[config.mk]
export PLATFORM = asap7
export DESIGN_NAME = thor2022_reb_seqnum
export DESIGN_NICKNAME = d
export VERILOG_FILES = /design/src/rtl/thor2022_reb_seqnum.sv
export SDC_FILE = /design/constraint.sdc
export NUM_CORES = 1
export LEC_CHECK = 0
export BUFFER_PORTS_ARGS = -buffer_cell BUFx2_ASAP7_75t_R
export CORE_MARGIN = 1
export CORE_UTILIZATION = 56
export CORNER = TC
export CTS_CLUSTER_SIZE = 25
export DETAILED_ROUTE_END_ITERATION = 8
export PLACE_DENSITY = 0.8
export SLEW_MARGIN = 10
export SYNTH_ARGS = -nofsm -noshare
export SYNTH_HDL_FRONTEND = slang
export SYNTH_SLANG_ARGS = --single-unit
[constraint.sdc]
# times in ps, capacitances in fF
create_clock -name clk_i -period 668 [get_ports clk_i]
set_input_delay 33.4 -clock clk_i [delete_from_list [all_inputs] [get_ports clk_i]]
set_output_delay 33.4 -clock clk_i [all_outputs]
set_load 0.5 [all_outputs]
[src/rtl/thor2022_reb_seqnum.sv]
// rtl/thor2022_reb_seqnum.sv - REB sequence-number manager.
// Keeps valid entries ranked 0..count-1 (oldest = 0) across allocs, retires and stomps.
module thor2022_reb_seqnum #(
  parameter int REB_ENTRIES = 6,
  parameter int NSLOT       = 8,
  parameter int SNW         = 6
) (
  input  logic                 clk_i,
  input  logic                 rst_ni,
  input  logic                 flush_i,
  input  logic                 alloc0_v_i,
  input  logic [2:0]           alloc0_idx_i,
  input  logic                 alloc1_v_i,
  input  logic [2:0]           alloc1_idx_i,
  input  logic                 retire_v_i,
  input  logic [2:0]           retire_idx_i,
  input  logic [NSLOT-1:0]     stomp_i,
  output logic [NSLOT*SNW-1:0] sns_o,
  output logic [NSLOT-1:0]     valid_o,
  output logic [2:0]           head_o,
  output logic [3:0]           count_o,
  output logic                 full_o,
  output logic                 empty_o,
  output logic                 err_o
);

  logic [SNW-1:0]   sns_q [NSLOT];
  logic [SNW-1:0]   sns_d [NSLOT];
  logic [NSLOT-1:0] valid_q, valid_d;
  logic [2:0]       head_q, head_d;
  logic [3:0]       count_q, count_d;
  logic             full_q, full_d;
  logic             empty_q, empty_d;
  logic             err_q, err_d;

  logic [NSLOT-1:0] retire_oh, freed, surv, a0_oh, a1_oh;
  logic [SNW-1:0]   s_cnt, a1_sns, rank;
  logic             a0_ok, a1_ok, ret_err;

  always_comb begin
    retire_oh = '0;
    a0_oh     = '0;
    a1_oh     = '0;
    s_cnt     = '0;
    rank      = '0;
    count_d   = '0;
    head_d    = 3'd7;

    for (int i = 0; i < NSLOT; i++) begin
      retire_oh[i] = retire_v_i && (int'(retire_idx_i) == i) && (i < REB_ENTRIES);
    end
    freed = (stomp_i | retire_oh) & valid_q;
    surv  = valid_q & ~freed;
    for (int i = 0; i < NSLOT; i++) begin
      s_cnt = s_cnt + {{(SNW-1){1'b0}}, surv[i]};
    end

    // A slot being freed this cycle may be reused; only survivors block allocation.
    a0_ok = alloc0_v_i && (int'(alloc0_idx_i) < REB_ENTRIES) && !surv[alloc0_idx_i];
    a1_ok = alloc1_v_i && (int'(alloc1_idx_i) < REB_ENTRIES) && !surv[alloc1_idx_i] &&
            !(a0_ok && (alloc1_idx_i == alloc0_idx_i));
    for (int i = 0; i < NSLOT; i++) begin
      a0_oh[i] = a0_ok && (int'(alloc0_idx_i) == i);
      a1_oh[i] = a1_ok && (int'(alloc1_idx_i) == i);
    end
    a1_sns = a0_ok ? s_cnt + {{(SNW-1){1'b0}}, 1'b1} : s_cnt;

    for (int i = 0; i < NSLOT; i++) begin
      rank = '0;
      for (int j = 0; j < NSLOT; j++) begin
        if (surv[j] && (sns_q[j] < sns_q[i])) rank = rank + {{(SNW-1){1'b0}}, 1'b1};
      end
      if (a0_oh[i])      sns_d[i] = s_cnt;
      else if (a1_oh[i]) sns_d[i] = a1_sns;
      else if (surv[i])  sns_d[i] = rank;
      else               sns_d[i] = '1;
    end
    valid_d = surv | a0_oh | a1_oh;

    ret_err = retire_v_i && ((int'(retire_idx_i) >= REB_ENTRIES) || !valid_q[retire_idx_i]);
    err_d   = err_q | ret_err | (alloc0_v_i && !a0_ok) | (alloc1_v_i && !a1_ok);

    if (flush_i) begin
      valid_d = '0;
      err_d   = err_q;
      for (int i = 0; i < NSLOT; i++) sns_d[i] = '1;
    end

    for (int i = NSLOT - 1; i >= 0; i--) begin
      count_d = count_d + {3'b000, valid_d[i]};
      if (valid_d[i] && (sns_d[i] == '0)) head_d = 3'(i);
    end
    full_d  = (int'(count_d) == REB_ENTRIES);
    empty_d = (count_d == 4'd0);
  end

  always_ff @(posedge clk_i or negedge rst_ni) begin
    if (!rst_ni) begin
      for (int i = 0; i < NSLOT; i++) sns_q[i] <= '1;
      valid_q <= '0;
      head_q  <= 3'd7;
      count_q <= '0;
      full_q  <= 1'b0;
      empty_q <= 1'b1;
      err_q   <= 1'b0;
    end else begin
      for (int i = 0; i < NSLOT; i++) sns_q[i] <= sns_d[i];
      valid_q <= valid_d;
      head_q  <= head_d;
      count_q <= count_d;
      full_q  <= full_d;
      empty_q <= empty_d;
      err_q   <= err_d;
    end
  end

  always_comb begin
    for (int i = 0; i < NSLOT; i++) sns_o[i*SNW +: SNW] = sns_q[i];
  end

  assign valid_o = valid_q;
  assign head_o  = head_q;
  assign count_o = count_q;
  assign full_o  = full_q;
  assign empty_o = empty_q;
  assign err_o   = err_q;

  // Valid ranks must be distinct, below count, and number exactly count.
  logic inv_ok;
  int   inv_cnt;
  always_comb begin
    inv_ok  = 1'b1;
    inv_cnt = 0;
    for (int i = 0; i < NSLOT; i++) begin
      if (valid_q[i]) begin
        inv_cnt = inv_cnt + 1;
        if (int'(sns_q[i]) >= int'(count_q)) inv_ok = 1'b0;
        for (int j = 0; j < NSLOT; j++) begin
          if ((j != i) && valid_q[j] && (sns_q[j] == sns_q[i])) inv_ok = 1'b0;
        end
      end
    end
    if (inv_cnt != int'(count_q)) inv_ok = 1'b0;
  end

  always @(posedge clk_i) begin
    if (rst_ni) assert (inv_ok);
  end

endmodule

---- Word-level counts from Yosys, hierarchy flattened ----
Index checks and enable logic that the tools add are counted.
storage, ports and cells
  output and inout bits ................... 66
  logic and storage cells ................. 409
  input bits .............................. 23
  flip-flop bits (word level) ............. 66
cells by class
  add/sub/neg operators ................... 71
  reduce and logical (&&, ||, !) cells .... 120
  mux-type cells .......................... 104
  bitwise gates (word level) .............. 9
  eq/ne operators ......................... 21
  order comparisons ....................... 70
operator list
  cell                                                                          number
  6-bit 2-to-1 mux                                                              81
  6-bit less-than comparator                                                    64
  6-bit by 1-bit adder with 6-bit output, second input constant                 56
  1-bit logical AND                                                             102
  48-bit 2-to-1 mux                                                             1
  6-bit logical NOT                                                             7
  3-bit == test, second input constant                                          12
  3-bit 2-to-1 mux                                                              6
  4-bit by 1-bit adder with 4-bit output                                        4
  8-bit AND                                                                     2
  8-bit bitwise OR                                                              2
  3-bit by 2-bit == test with 1-bit output, second input constant               5
  6-bit by 1-bit adder with 6-bit output                                        2
  3-bit by 4-bit less-than comparator with 1-bit output, second input constant  3
  1-bit 2-to-1 mux                                                              12
  1-bit binary-select mux with 3-bit select                                     3
  3-bit logical NOT                                                             3
  3-bit by 1-bit adder with 4-bit output                                        2
  8-bit 2-to-1 mux                                                              1
  8-bit inverter                                                                1
  8-bit by 6-bit bitwise OR with 8-bit output                                   1
  2-bit by 1-bit adder with 3-bit output                                        2
  5-bit by 1-bit adder with 6-bit output                                        1
  3-bit by 1-bit == test with 1-bit output, second input constant               2
  11 further kinds                                                              20

---- Logic depth before layout (Yosys ltp) ----
Gate-level depths: netlist (run 1).
  depth in word-level cells ............... 35
  mapped depth ............................ 21
  depth with buffers taken out ............ 20

---- Least setup slack after synthesis (run 1) ----
OpenSTA, ideal clock, no wires.
  kind .................................... input -> register
  start point ............................. in retire_idx_i[0]
  end point ............................... reg head_q[0] (netlist: head_o[0])
  arrival ................................. 686.6 ps
  path buffers ............................ 2
  required time ........................... 649.2 ps
  cell stages on the path ................. 20
  library setup time ...................... 18.8 ps
  setup slack ............................. -37.4 ps
  path through ............................ BUFx3 > AND4x1 > OR3x2 > INVx4 > BUFx2 > FAx1 > INVx1 > FAx1 > INVx1 > FAx1 > INVx1 > AND4x1 > OA21x2 > AND2x2 > XNOR2x2 > AOI221x1 > OR3x1 > OA211x2 > AOI221x1 > OA21x2
between the ends
  word-level cells in the longest chain between the ends .. 35
  elaborated cells on any way between the ends .. 243
  classes of those cells .................. add/sub: 57; eq/ne: 5; mux: 91; bitwise: 6; reduce/logical: 84
ends and longest elaborated chain
  what                                           line  text
  start, declared                                16    input logic [2:0] retire_idx_i,
  3-bit logical NOT                              50    retire_oh[i] = retire_v_i && (int'(retire_idx_i) == i) && (i < REB_ENTRIES);
  1-bit logical AND                              50
  8-bit by 6-bit bitwise OR with 8-bit output *  52    freed = (stomp_i | retire_oh) & valid_q;
  8-bit AND *                                    52
  8-bit inverter *                               53    surv = valid_q & ~freed;
  8-bit AND *                                    53
  1-bit logical AND                              71    if (surv[j] && (sns_q[j] < sns_q[i])) rank = rank + {{(SNW-1){1'b0}}, 1'b1};
  1-bit 2-to-1 mux                               71
  (+16 left out)                                 --
  6-bit 2-to-1 mux                               73    if (a0_oh[i]) sns_d[i] = s_cnt;
  48-bit 2-to-1 mux                              83    if (flush_i) begin
  6-bit logical NOT                              91    if (valid_d[i] && (sns_d[i] == '0)) head_d = 3'(i);
  1-bit logical AND                              91
  1-bit 2-to-1 mux                               91
  3-bit 2-to-1 mux (5 in a row)                  91
  3-bit 2-to-1 mux *                             91
  named net head_d[0]                            30    logic [2:0] head_q, head_d;
  end signal, assigned                           101   head_q <= 3'd7;
  end signal, assigned                           109   head_q <= head_d;
  end, declared                                  30
Mark *: on every way through the listed nets, which the timed path passes. The rest lies on a longest branch. The select of a mux whose other input is x is not followed.
A chain may end at the register's enable or synchronous reset.

---- Worst setup path in the final report (run 1) ----
  start point ............................. reg valid_q[0] (netlist: valid_o[0])
  end point ............................... reg head_q[0] (netlist: head_o[0])
between the ends
  word-level cells in the longest chain between the ends .. 32
  elaborated cells on any way between the ends .. 195
  classes of those cells .................. add/sub: 57; mux: 91; bitwise: 5; reduce/logical: 42
ends and longest elaborated chain
  what                                    line  text
  start, declared                         29    logic [NSLOT-1:0] valid_q, valid_d;
  start signal, assigned                  108   valid_q <= valid_d;
  8-bit AND                               52
  8-bit inverter                          53
  8-bit AND *                             53
  1-bit logical AND                       71
  1-bit 2-to-1 mux                        71
  6-bit by 1-bit adder with 6-bit output  71
  6-bit 2-to-1 mux                        71
  6-bit by 1-bit adder with 6-bit output  71
  (+13 left out)                          --
  6-bit 2-to-1 mux                        73
  48-bit 2-to-1 mux                       83
  6-bit logical NOT                       91
  1-bit logical AND                       91
  1-bit 2-to-1 mux                        91
  3-bit 2-to-1 mux (5 in a row)           91
  3-bit 2-to-1 mux *                      91
  named net head_d[0]                     30
Marks and branches as above.

==> impl_metrics.yaml, run 1 <==
clock_network:
  clockBufferDepth: 2
  cts_buffers: 5
  cts_root_buf: "BUFx4"
  clk_pin_slew_ps: 33
  cts_tree: "done"
  clk_latency_ps: 64
  cts_sinks: 50
  h-tree-depth: 2
status:
  status: "completed"
power:
  p_leak_uw: 0.1490
  pwr-share-clk: 0.201
  p_sw_frac: 0.3988
  ir_worst_vdd_uv: 961.9
  p_total_uw: 261.8
  netSwitchingPower_uw: 104.4
  internal-power_uw: 157.2
  power_density_mw_per_mm2: 1848
  p_comb_frac: 0.498
  power_frac_seq: 0.301
drt:
  drc: 0
  post_drt_wl_per_cell_microns: 2.587
  vias_per_cell: 8.247
  drt-m2-wl_mm: 1.038
  dr.pass1.iters: 4
  wl_m3_mm: 1.711
  top_layer_used: "M6"
  wirelength_mm: 3.381
  antenna_left: 0
  dr_total_vias: 10780
  drt_iter0_drc: 371
  dr_wl_m4_microns: 508
die:
  pin_count: 89
  dieArea_sq_um: 294.8
  die_h_microns: 17.17
  coreArea_sq_um: 224.5
  die_w_microns: 17.17
  num_rows: 55
  initial_core_util: 0.5740
hold_path:
  worstHoldPathType: "primary input to flop"
sta:
  fin_crit_ps: 658.5
  slew_headroom: 0.2945
  setup_tns_ps: 0
  hold_viol_final: 0
  worstMarginPinSlew_ps: 225.8
  hold_ws_ps: 2.438
  skew_ps: 6.135
  setup_slack_ps: 9.475
  slew_viol_final: 0
  rsz0062_at_grt: "true"
  setup_violations: 0
  fin_crit_sh: 0.9858
  fmax_mhz: 1519
synth:
  synth_cell_types: 52
  synth-async-reset-ratio: 1.000
  yosysWarnings: 1
  synth_top_cell_by_area: "DFFASRHQNx1"
  ys_seq_elements: 50
  syn_area_per_cell_sq_um: 0.1229
  synth_compound_area_frac: 0.2458
  synth-xor-area-share: 0.1768
  yosysSeqAreaShare: 0.1471
  syn_inst: 1049
  post-synth-top-area-fraction: 0.1471
  synth.top_cells.by_area: "DFFASRHQNx1 (15%), XNOR2x2 (13%), NAND2x1 (5.1%)"
  synthAdderAreaFrac: 0.06313
  synth-simple-area-share: 0.2636
  synthFlopType: "DFFASRHQNx1"
  synth_comb_area_leader: "simple AND/OR/NAND/NOR gates"
  synthesis.area_sq_um: 128.9
final_layout:
  fill_cells: 1158
  drive_gt1_frac: 0.4929
  fin_util: 0.6307
  ff_latch_area_sq_um: 18.95
  antenna_cells: 0
  final_net_count: 1237
  areaGrowthSynthToFinish_pct: 9.888
  multiInputGateArea_sq_um: 96.58
placement:
  place.gp.congestion: 0.6426
  port_buffers: 88
  place_hpwl_mm: 2.672
  pre_cts_ws_ps: -37.65
global_route:
  grt_max_degree: 51
  gr-total-overflow: 0
  grt_pass1_wl_mm: 5.039
  gr-usage-all-layers: 0.1329
  grt_pass1_vias: 9400
critical_path:
  crit_path_start_kind: "flop"
  critPathKind: "flop to flop"
  crit_arrival_ps: 707
  cp.required_ps: 717
  path_max_fanout: 4
  crit_path_end_kind: "flop"
job:
  maxCapViolations: 0
[metal layers]
layer  global-route usage  vias to the layer above
M7                      0                        -
M6                      0                        0
M5                0.03405                        2
M4                0.02728                      122
M3                 0.2786                     1038
M2                 0.3038                     5792
M1                      -                     3825
[final cells by class]
| class | count | share of cell area |
|---|---|---|
| clock inverters | 3 | 0.002471 |
| flip-flops and latches | 50 | 0.1338 |
| inverters | 115 | 0.03943 |
| multi-input cells | 799 | 0.6820 |
| repair buffers | 175 | 0.1006 |
| well taps | 110 | 0.02265 |
| tie cells | 50 | 0.01544 |
| clock buffers | 5 | 0.003603 |
[path summary, 6_finish.rpt]
check,slack (ps),startpoint,cells past startpoint,endpoint
hold reg to reg,54,err_o$_DFFE_PN0N_,1,err_o$_DFFE_PN0N_
hold / removal,2,flush_i,2,err_o$_DFFE_PN0N_
max in group asynchronous,538,rst_ni,3,sns_o[11]$_DFF_PN1_
setup reg to reg,9,valid_o[0]$_DFF_PN0_,18,head_o[0]$_DFF_PN1_
setup / recovery,9,valid_o[0]$_DFF_PN0_,18,head_o[0]$_DFF_PN1_
min in group asynchronous,16,rst_ni,3,valid_o[7]$_DFF_PN0_
[power by group through the flow]
stage               clock (uW)  sequential (uW)  combinational [uW]
floorplan                    0             78.9                 107
global placement             0             81.2                 126
detailed placement           0             81.1                 127
CTS                       52.5             78.6                 128
global route              55.3             78.8                 135
finish                    52.7             78.7                 130
[worst max-delay path, cell delays in order (launching register included)]
cell         delay (ps)
DFFASRHQNx1          64
OR2x2                24
AO31x2               28
INVx2                11
FAx1                 59
INVx1                18
FAx1                 60
INVx1                20
FAx1                 64
BUFx3                30
OR5x1                42
OA21x2               23
AND2x2               24
XNOR2x2              33
AOI221x1             23
OR3x1                40
OA211x2              36
AOI221x1             17
OA21x2               25
[flip-flops by register name, indices dropped and copies added (netlist names)]
name / flops
sns_o: 32
count_o: 4
head_o: 3
empty_o: 1
full_o: 1
err_o: 1
valid_o: 8
[per-stage QoR]
step / std cells / area [sq um]
finish: 1307 / 141.6
global route: 1307 / 141.6
CTS: 1290 / 140.1
detailed placement: 1278 / 138.9
global placement: 1278 / 138.9
floorplan: 1098 / 131.2
[logic make-up after synthesis]
logic type                 after synthesis
AOI/OAI and AO/OA                      244
xor gates and xnor gates               141
adders and majority gates               52
buffers and inverters                  199
DFF                                     50
other                                    1
and+or+nand+nor                        362
[repair_timing]
action | CTS | global route
hold buffers | 0 | 1
setup endpoints to repair | 6 | 8
setup buffers | 4 | 16
gates resized for setup | 0 | 3
pin swaps | 2 | 6
endpoints found under the hold margin | 0 | 1
[cells in the final DEF (no fill, tap or decap), drive strengths merged, types with 17 or more instances in the layout]
master     instances
AND3              44
OR4               20
MAJ               34
AO21              41
OR2               32
AND2              70
DFFASRHQN         50
OR3               34
BUF              180
XOR2              25
NAND2             75
TIEHI             50
OAI21             17
OA211             31
AO221             26
INV              118
FA                18
NOR2              35
OA21              46
XNOR2            116
AND4              27
[synthesized netlist by cell type (all sizes together), types with 10 or more instances]
cell and count:
INV 115, XOR2 25, OA21 46, OAI21 17, FA 18, AO221 26
OR3 34, OR2 32, AND2 70, XNOR2 116, DFFASRHQN 50, AND4 27
OA211 31, AO21 41, NAND2 75, OR4 20, AOI221 10, MAJ 34
BUF 84, NOR2 35, AO32 10, AND3 44
Note: power is estimated with default switching activity, not from simulation.
==> inputs of run 2 (changes only) <==
--- a/config.mk
+++ b/config.mk
@@ -6,12 +6,15 @@
 export NUM_CORES = 1
 export LEC_CHECK = 0
 export BUFFER_PORTS_ARGS = -buffer_cell BUFx2_ASAP7_75t_R
+export CELL_PAD_IN_SITES_DETAIL_PLACEMENT = 1
+export CELL_PAD_IN_SITES_GLOBAL_PLACEMENT = 2
 export CORE_MARGIN = 1
-export CORE_UTILIZATION = 56
+export CORE_UTILIZATION = 36
 export CORNER = TC
 export CTS_CLUSTER_SIZE = 25
 export DETAILED_ROUTE_END_ITERATION = 8
-export PLACE_DENSITY = 0.8
+export GPL_ROUTABILITY_DRIVEN = 0
+export PLACE_DENSITY_LB_ADDON = 0.1
 export SLEW_MARGIN = 10
 export SYNTH_ARGS = -nofsm -noshare
 export SYNTH_HDL_FRONTEND = slang
==> run 2 against run 1 <==
Non-clock buffer count is 18 higher. Die area increased by 48%. Count of clock-buffer cells in the layout unchanged. Clock power rose by 3%. Critical path depth unchanged. Critical endpoint unchanged. Largest power group unchanged. Highest routed layer is now M5.
==> impl_metrics.yaml, run 2 (synthesized netlist as in run 1, its figures left out) <==
critical_path:
  slowest_stage: "DFFASRHQNx1"
  crit_arrival_ps: 701
  crit_chain: "OR2x2, AO31x2, INVx2, FAx1, INVx1, FAx1, INVx1, FAx1, BUFx3, OR5x1, OA21x2, AND2x4, XNOR2x2, AOI221x1, OR3x1, OA211x2, AOI221x1, OA21x2"
  path_max_fanout: 3
  cp.required_ps: 718
  crit_path_start_kind: "flop"
  critPathKind: "flop to flop"
  crit_path_end_kind: "flop"
  crit_top_cell: "FAx1"
  worstPathBufferInverterCount: 4
  cp_top_family: "adder cells"
  cp_slowest_stage_delay_ps: 65
drt:
  dr_total_vias: 10780
  top_layer_used: "M5"
  vias_per_cell: 7.970
  post_drt_wl_per_cell_microns: 3.089
  drt-m2-wl_mm: 1.768
  wl_m3_mm: 2.085
  drt_iter0_drc: 258
  dr.pass1.iters: 4
  antenna_left: 0
  drc: 0
  wirelength_mm: 4.180
  dr_wl_m4_microns: 264
final_layout:
  antenna_cells: 0
  fin_util: 0.4120
  drive_gt1_frac: 0.5029
  most-common-layout-cells: "XNOR2x2 (104), BUFx3 (94), BUFx2 (90), INVx1 (88), NAND2x1 (74)"
  ff_latch_area_sq_um: 18.95
  mostFrequentLayoutCell: "XNOR2x2"
  multiInputGateArea_sq_um: 96.71
  areaGrowthSynthToFinish_pct: 12.24
  largest_register_ffs: 32
  fill_cells: 2299
  final_net_count: 1255
global_route:
  grt_pass1_wl_mm: 5.970
  grt_max_degree: 42
  grt_pass1_vias: 9698
  gr-total-overflow: 0
  gr-usage-all-layers: 0.1129
power:
  p_leak_uw: 0.1529
  internal-power_uw: 159.3
  netSwitchingPower_uw: 108.8
  p_sw_frac: 0.4056
  ir_worst_vdd_uv: 831.0
  p_comb_frac: 0.505
  power_density_mw_per_mm2: 1855
  pwr-share-clk: 0.203
  power_frac_seq: 0.292
sta:
  fin_crit_sh: 0.9749
  slew_headroom: 0.4583
  setup_tns_ps: 0
  fin_crit_ps: 651.2
  skew_ps: 5.526
  slew_viol_final: 0
  rsz0062_at_grt: "true"
  worstMarginPinSlew_ps: 173.3
  hold_viol_final: 0
  fmax_mhz: 1536
  setup_violations: 0
placement:
  place_hpwl_mm: 3.345
  port_buffers: 88
clock_network:
  clk_pin_slew_ps: 36
  cts_root_buf: "BUFx4"
  cts_tree: "done"
  cts_buffers: 5
  cts_sinks: 50
  clk_latency_ps: 64
  clockBufferDepth: 2
  h-tree-depth: 2
die:
  num_rows: 69
  initial_core_util: 0.3671
  dieArea_sq_um: 437.6
  die_h_microns: 20.92
  die_w_microns: 20.92
  pin_count: 89
  coreArea_sq_um: 351.1
status:
  status: "completed"
hold_path:
  worstHoldPathType: "primary input to async pin"
job:
  maxCapViolations: 0
## run 2: worst paths after layout
kind                                      start              endpoint  slack [ps]  cells after the start
min in group clk_i                      flush_i     err_o$_DFFE_PN0N_          11                      2
hold reg to reg               err_o$_DFFE_PN0N_     err_o$_DFFE_PN0N_          56                      1
max in group asynchronous                rst_ni   sns_o[35]$_DFF_PN1_         557                      3
setup reg to reg           valid_o[0]$_DFF_PN0_   head_o[0]$_DFF_PN1_          17                     18
setup / recovery           valid_o[0]$_DFF_PN0_   head_o[0]$_DFF_PN1_          17                     18
hold / removal                           rst_ni  valid_o[7]$_DFF_PN0_           3                      3
## run 2: worst min-delay path: cells and delay by family
kind                   cells  cell delay, ps
buffers and inverters      3              70
## run 2: area by class of cell
cell class,instances,area share
multi-input cells,799,0.6686
flip-flops and latches,50,0.1310
repair buffers,193,0.1113
inverters,115,0.03871
well taps,138,0.02782
tie cells,50,0.01512
clock inverters,3,0.003931
clock buffers,5,0.003528
## run 2: metrics by stage
stage / cell area [sq um] / setup WS [ps] / std cells / total power, uW / hold WS [ps]
2_1_floorplan: 131.2 / -18.02 / 1098 / 186.1 / 6.732
3_3_place_gp: 141.1 / -26.20 / 1319 / 213.2 / 40.11
3_5_place_dp: 141.1 / -40.21 / 1319 / 213.2 / 40.06
4_1_cts: 142.6 / -1.588 / 1332 / 266.4 / 2.355
5_1_grt: 144.6 / -15.42 / 1353 / 277.1 / 1.526
6_report: 144.6 / 16.79 / 1353 / 268.3 / 3.303
## run 2: layer usage
layer / track usage / vias to the layer above
M7: 0 / -
M6: 0 / 0
M5: 0.01257 / 0
M4: 0.01778 / 77
M3: 0.2367 / 567
M2: 0.2773 / 6278
M1: - / 3862
## run 2: power groups by stage
stage          Combinational [uW]  Sequential (uW)  Clock, uW
2_1_floorplan                 107             78.9          0
5_1_grt                       141             78.5       57.4
3_3_place_gp                  132             81.0          0
4_1_cts                       133             78.4       54.6
6_report                      136             78.3       54.5
3_5_place_dp                  132             80.9          0
## run 2: what timing repair did
action                     in CTS  in global routing
setup endpoints to repair       6                  8
gates resized for setup         0                  7
pin swaps                       2                 22
hold buffers                    2                  0
hold endpoints to repair        9                  0
setup buffers                   3                 21
==> inputs of run 3 (changes only) <==
--- a/config.mk
+++ b/config.mk
@@ -5,11 +5,12 @@
 export SDC_FILE = /design/constraint.sdc
 export NUM_CORES = 1
 export LEC_CHECK = 0
+export ABC_AREA = 1
 export BUFFER_PORTS_ARGS = -buffer_cell BUFx2_ASAP7_75t_R
 export CELL_PAD_IN_SITES_DETAIL_PLACEMENT = 1
 export CELL_PAD_IN_SITES_GLOBAL_PLACEMENT = 2
 export CORE_MARGIN = 1
-export CORE_UTILIZATION = 36
+export CORE_UTILIZATION = 35
 export CORNER = TC
 export CTS_CLUSTER_SIZE = 25
 export DETAILED_ROUTE_END_ITERATION = 8
==> run 3 against run 2 <==
Clock power fell by 6.8%. Via count rose by 4.5%. Largest power group unchanged. Die area rose by 6.3%. Synthesized cell count rose by 19%. Clock skew fell by 0.084 ps. Sequential share of layout area fell by 0.72 points. Setup slack got worse by 3.1 ps. Combinational power rose by 18%. Cell area rose by 5.8%. Largest cell class unchanged. Sequential cell count did not move.
==> impl_metrics.yaml, run 3 <==
die:
  coreArea_sq_um: 379.0
  die_w_microns: 21.57
  dieArea_sq_um: 465.3
  pin_count: 89
  initial_core_util: 0.3538
  die_h_microns: 21.57
  num_rows: 72
sta:
  slew_headroom: 0.4935
  hold_viol_final: 0
  skew_ps: 5.441
  fin_crit_sh: 0.9795
  fin_crit_ps: 654.3
  setup_violations: 0
  setup_slack_ps: 13.67
  slew_viol_final: 0
  worstMarginPinSlew_ps: 162.1
  rsz0062_at_grt: "true"
  fmax_mhz: 1528
clock_network:
  cts_tree: "done"
  clk_pin_slew_ps: 34
  cts_sinks: 50
  cts_root_buf: "BUFx4"
  clk_latency_ps: 63
  cts_buffers: 5
  h-tree-depth: 2
  clockBufferDepth: 2
critical_path:
  crit_top_cell: "FAx1"
  cp.required_ps: 719
  critPathKind: "flop to flop"
  cp_top_family: "simple AND/OR/NAND/NOR gates"
  cp_slowest_stage_delay_ps: 70
  crit_chain: "NOR2x1, OAI21x1, INVx6, AOI22x1, NAND2x1, AOI21x1, NAND2x2, INVx4, AOI21x1, AND3x2, OR3x1, AND2x2, INVx2, FAx1, FAx1, INVx1, FAx1, INVx1, FAx1, BUFx3, NOR2x2, AND2x4, NOR2x1, AND3x2"
  worstPathBufferInverterCount: 6
  crit_path_start_kind: "flop"
  crit_path_end_kind: "flop"
  crit_arrival_ps: 705
  path_max_fanout: 5
  slowest_stage: "DFFASRHQNx1"
drt:
  drc: 0
  antenna_left: 0
  post_drt_wl_per_cell_microns: 2.759
  drt_iter0_drc: 167
  dr_total_vias: 11270
  wirelength_mm: 4.395
  vias_per_cell: 7.077
  dr.pass1.iters: 4
global_route:
  grt_pass1_wl_mm: 6.355
  grt_pass1_vias: 10650
  gr-usage-all-layers: 0.1145
  grt_max_degree: 38
  gr-total-overflow: 0
synth:
  post-synth-top-area-fraction: 0.1414
  yosysWarnings: 1
  syn_inst: 1249
  synth_cell_types: 43
  synth_top_cell_by_area: "DFFASRHQNx1"
  synthFlopType: "DFFASRHQNx1"
  synthesis.area_sq_um: 134.1
  synth.top_cells.by_area: "DFFASRHQNx1 (14%), NOR2x1 (11%), OAI21x1 (10%)"
  synthTopCellsByCount: "INVx1 (199), NOR2x1 (161), NAND2x1 (151)"
  synth-async-reset-ratio: 1.000
  ys_seq_elements: 50
  yosysSeqAreaShare: 0.1414
  synth.most_common_cell: "INVx1"
  syn_area_per_cell_sq_um: 0.1073
final_layout:
  final_net_count: 1489
  largest_register_ffs: 32
  mostFrequentLayoutCell: "INVx1"
  finalNonFillerCells: 1593
  most-common-layout-cells: "INVx1 (197), NOR2x1 (160), NAND2x1 (151), OAI21x1 (115), BUFx3 (108)"
  antenna_cells: 0
  areaGrowthSynthToFinish_pct: 14.20
  drive_gt1_frac: 0.2809
  fin_util: 0.4040
power:
  power_density_mw_per_mm2: 1903
  p_leak_uw: 0.1572
  ir_worst_vdd_uv: 885.1
placement:
  place_hpwl_mm: 3.701
  dp.cells: 1576
  port_buffers: 88
  pre_cts_ws_ps: -18.66
hold_path:
  worstHoldPathType: "primary input to async pin"
status:
  status: "completed"
job:
  maxCapViolations: 0
## run 3: cell types whose count changed after synthesis, sizes merged, moves of 24 or more
| cell | previous run | this run |
|---|---|---|
| AND2 | 70 | 30 |
| AO21 | 41 | 65 |
| AOI21 | 9 | 101 |
| INV | 115 | 226 |
| NAND2 | 75 | 156 |
| NOR2 | 35 | 163 |
| OA211 | 31 | 5 |
| OAI21 | 17 | 115 |
| OR2 | 32 | 1 |
| XNOR2 | 116 | 22 |
## run 3: worst min-delay path, stage by stage
cell,delay [ps]
BUFx2,13
BUFx2,18
BUFx2,42
## run 3: power breakdown
group / total [uW] / internal [uW] / switching, uW / leakage (uW)
clock: 50.8 / 16.5 / 34.3 / 0.000981
sequential: 79.7 / 74.7 / 4.99 / 0.00949
combinational: 161 / 67.2 / 93.5 / 0.147
total: 291 / 158 / 133 / 0.157
## run 3: final timing paths
path / endpoint / slack [ps] / start / cells past startpoint
max in group asynchronous: sns_o[7]$_DFF_PN1_ / 561 / rst_ni / 3
worst max register to register: full_o$_DFF_PN0_ / 14 / valid_o[3]$_DFF_PN0_ / 24
worst min-delay path: valid_o[6]$_DFF_PN0_ / 5 / rst_ni / 3
min in group clk_i: err_o$_DFFE_PN0N_ / 10 / alloc1_v_i / 3
worst max-delay path: full_o$_DFF_PN0_ / 14 / valid_o[3]$_DFF_PN0_ / 24
worst min register to register: err_o$_DFFE_PN0N_ / 68 / err_o$_DFFE_PN0N_ / 2
## run 3: per-stage QoR
| stage | instance area [sq um] | setup TNS [ps] | total power, uW | hold slack [ps] |
|---|---|---|---|---|
| 5_1_grt | 153.1 | -66.78 | 303.6 | 5.002 |
| 2_1_floorplan | 136.3 | -122.1 | 204.4 | 6.732 |
| 4_1_cts | 152.8 | 0 | 293.9 | 5.931 |
| 6_report | 153.1 | 0 | 291.4 | 5.126 |
| 3_3_place_gp | 151.4 | -54.45 | 241.7 | 45.71 |
| 3_5_place_dp | 151.4 | -61.22 | 241.7 | 47.07 |
## run 3: final cells by class
class	count	area [sq um]
timing repair buffer	209	17.58
tie	50	2.187
clock inverter	3	0.3062
fill	2654	225.9
tap	144	4.199
clock buffer	5	0.5103
inverter	226	10.57
sequential	50	18.95
multi-input combinational	906	98.79
## run 3: timing repair
action / CTS / global route
setup buffers: 5 / 2
pin swaps: 2 / 1
endpoints found under the setup margin: 5 / 5
hold buffers: 2 / 0
gates resized for setup: 0 / 2
hold endpoints to repair: 13 / 0
## run 3: metal layers
metal,GRT usage,up-vias,routed length (microns)
M7,0,-,0
M6,0,0,0
M5,0.01750,0,76
M4,0.02392,63,311
M3,0.2451,487,2224
M2,0.2655,6431,1782
M1,-,4292,-
## run 3: kinds of logic after synthesis
kind of cell | synth area share
fa+ha+maj | 0.04209
compound gates | 0.3016
simple gates | 0.3182
other cells | 0.0003263
flops | 0.1414
buf+inv | 0.1220
xor+xnor | 0.07439
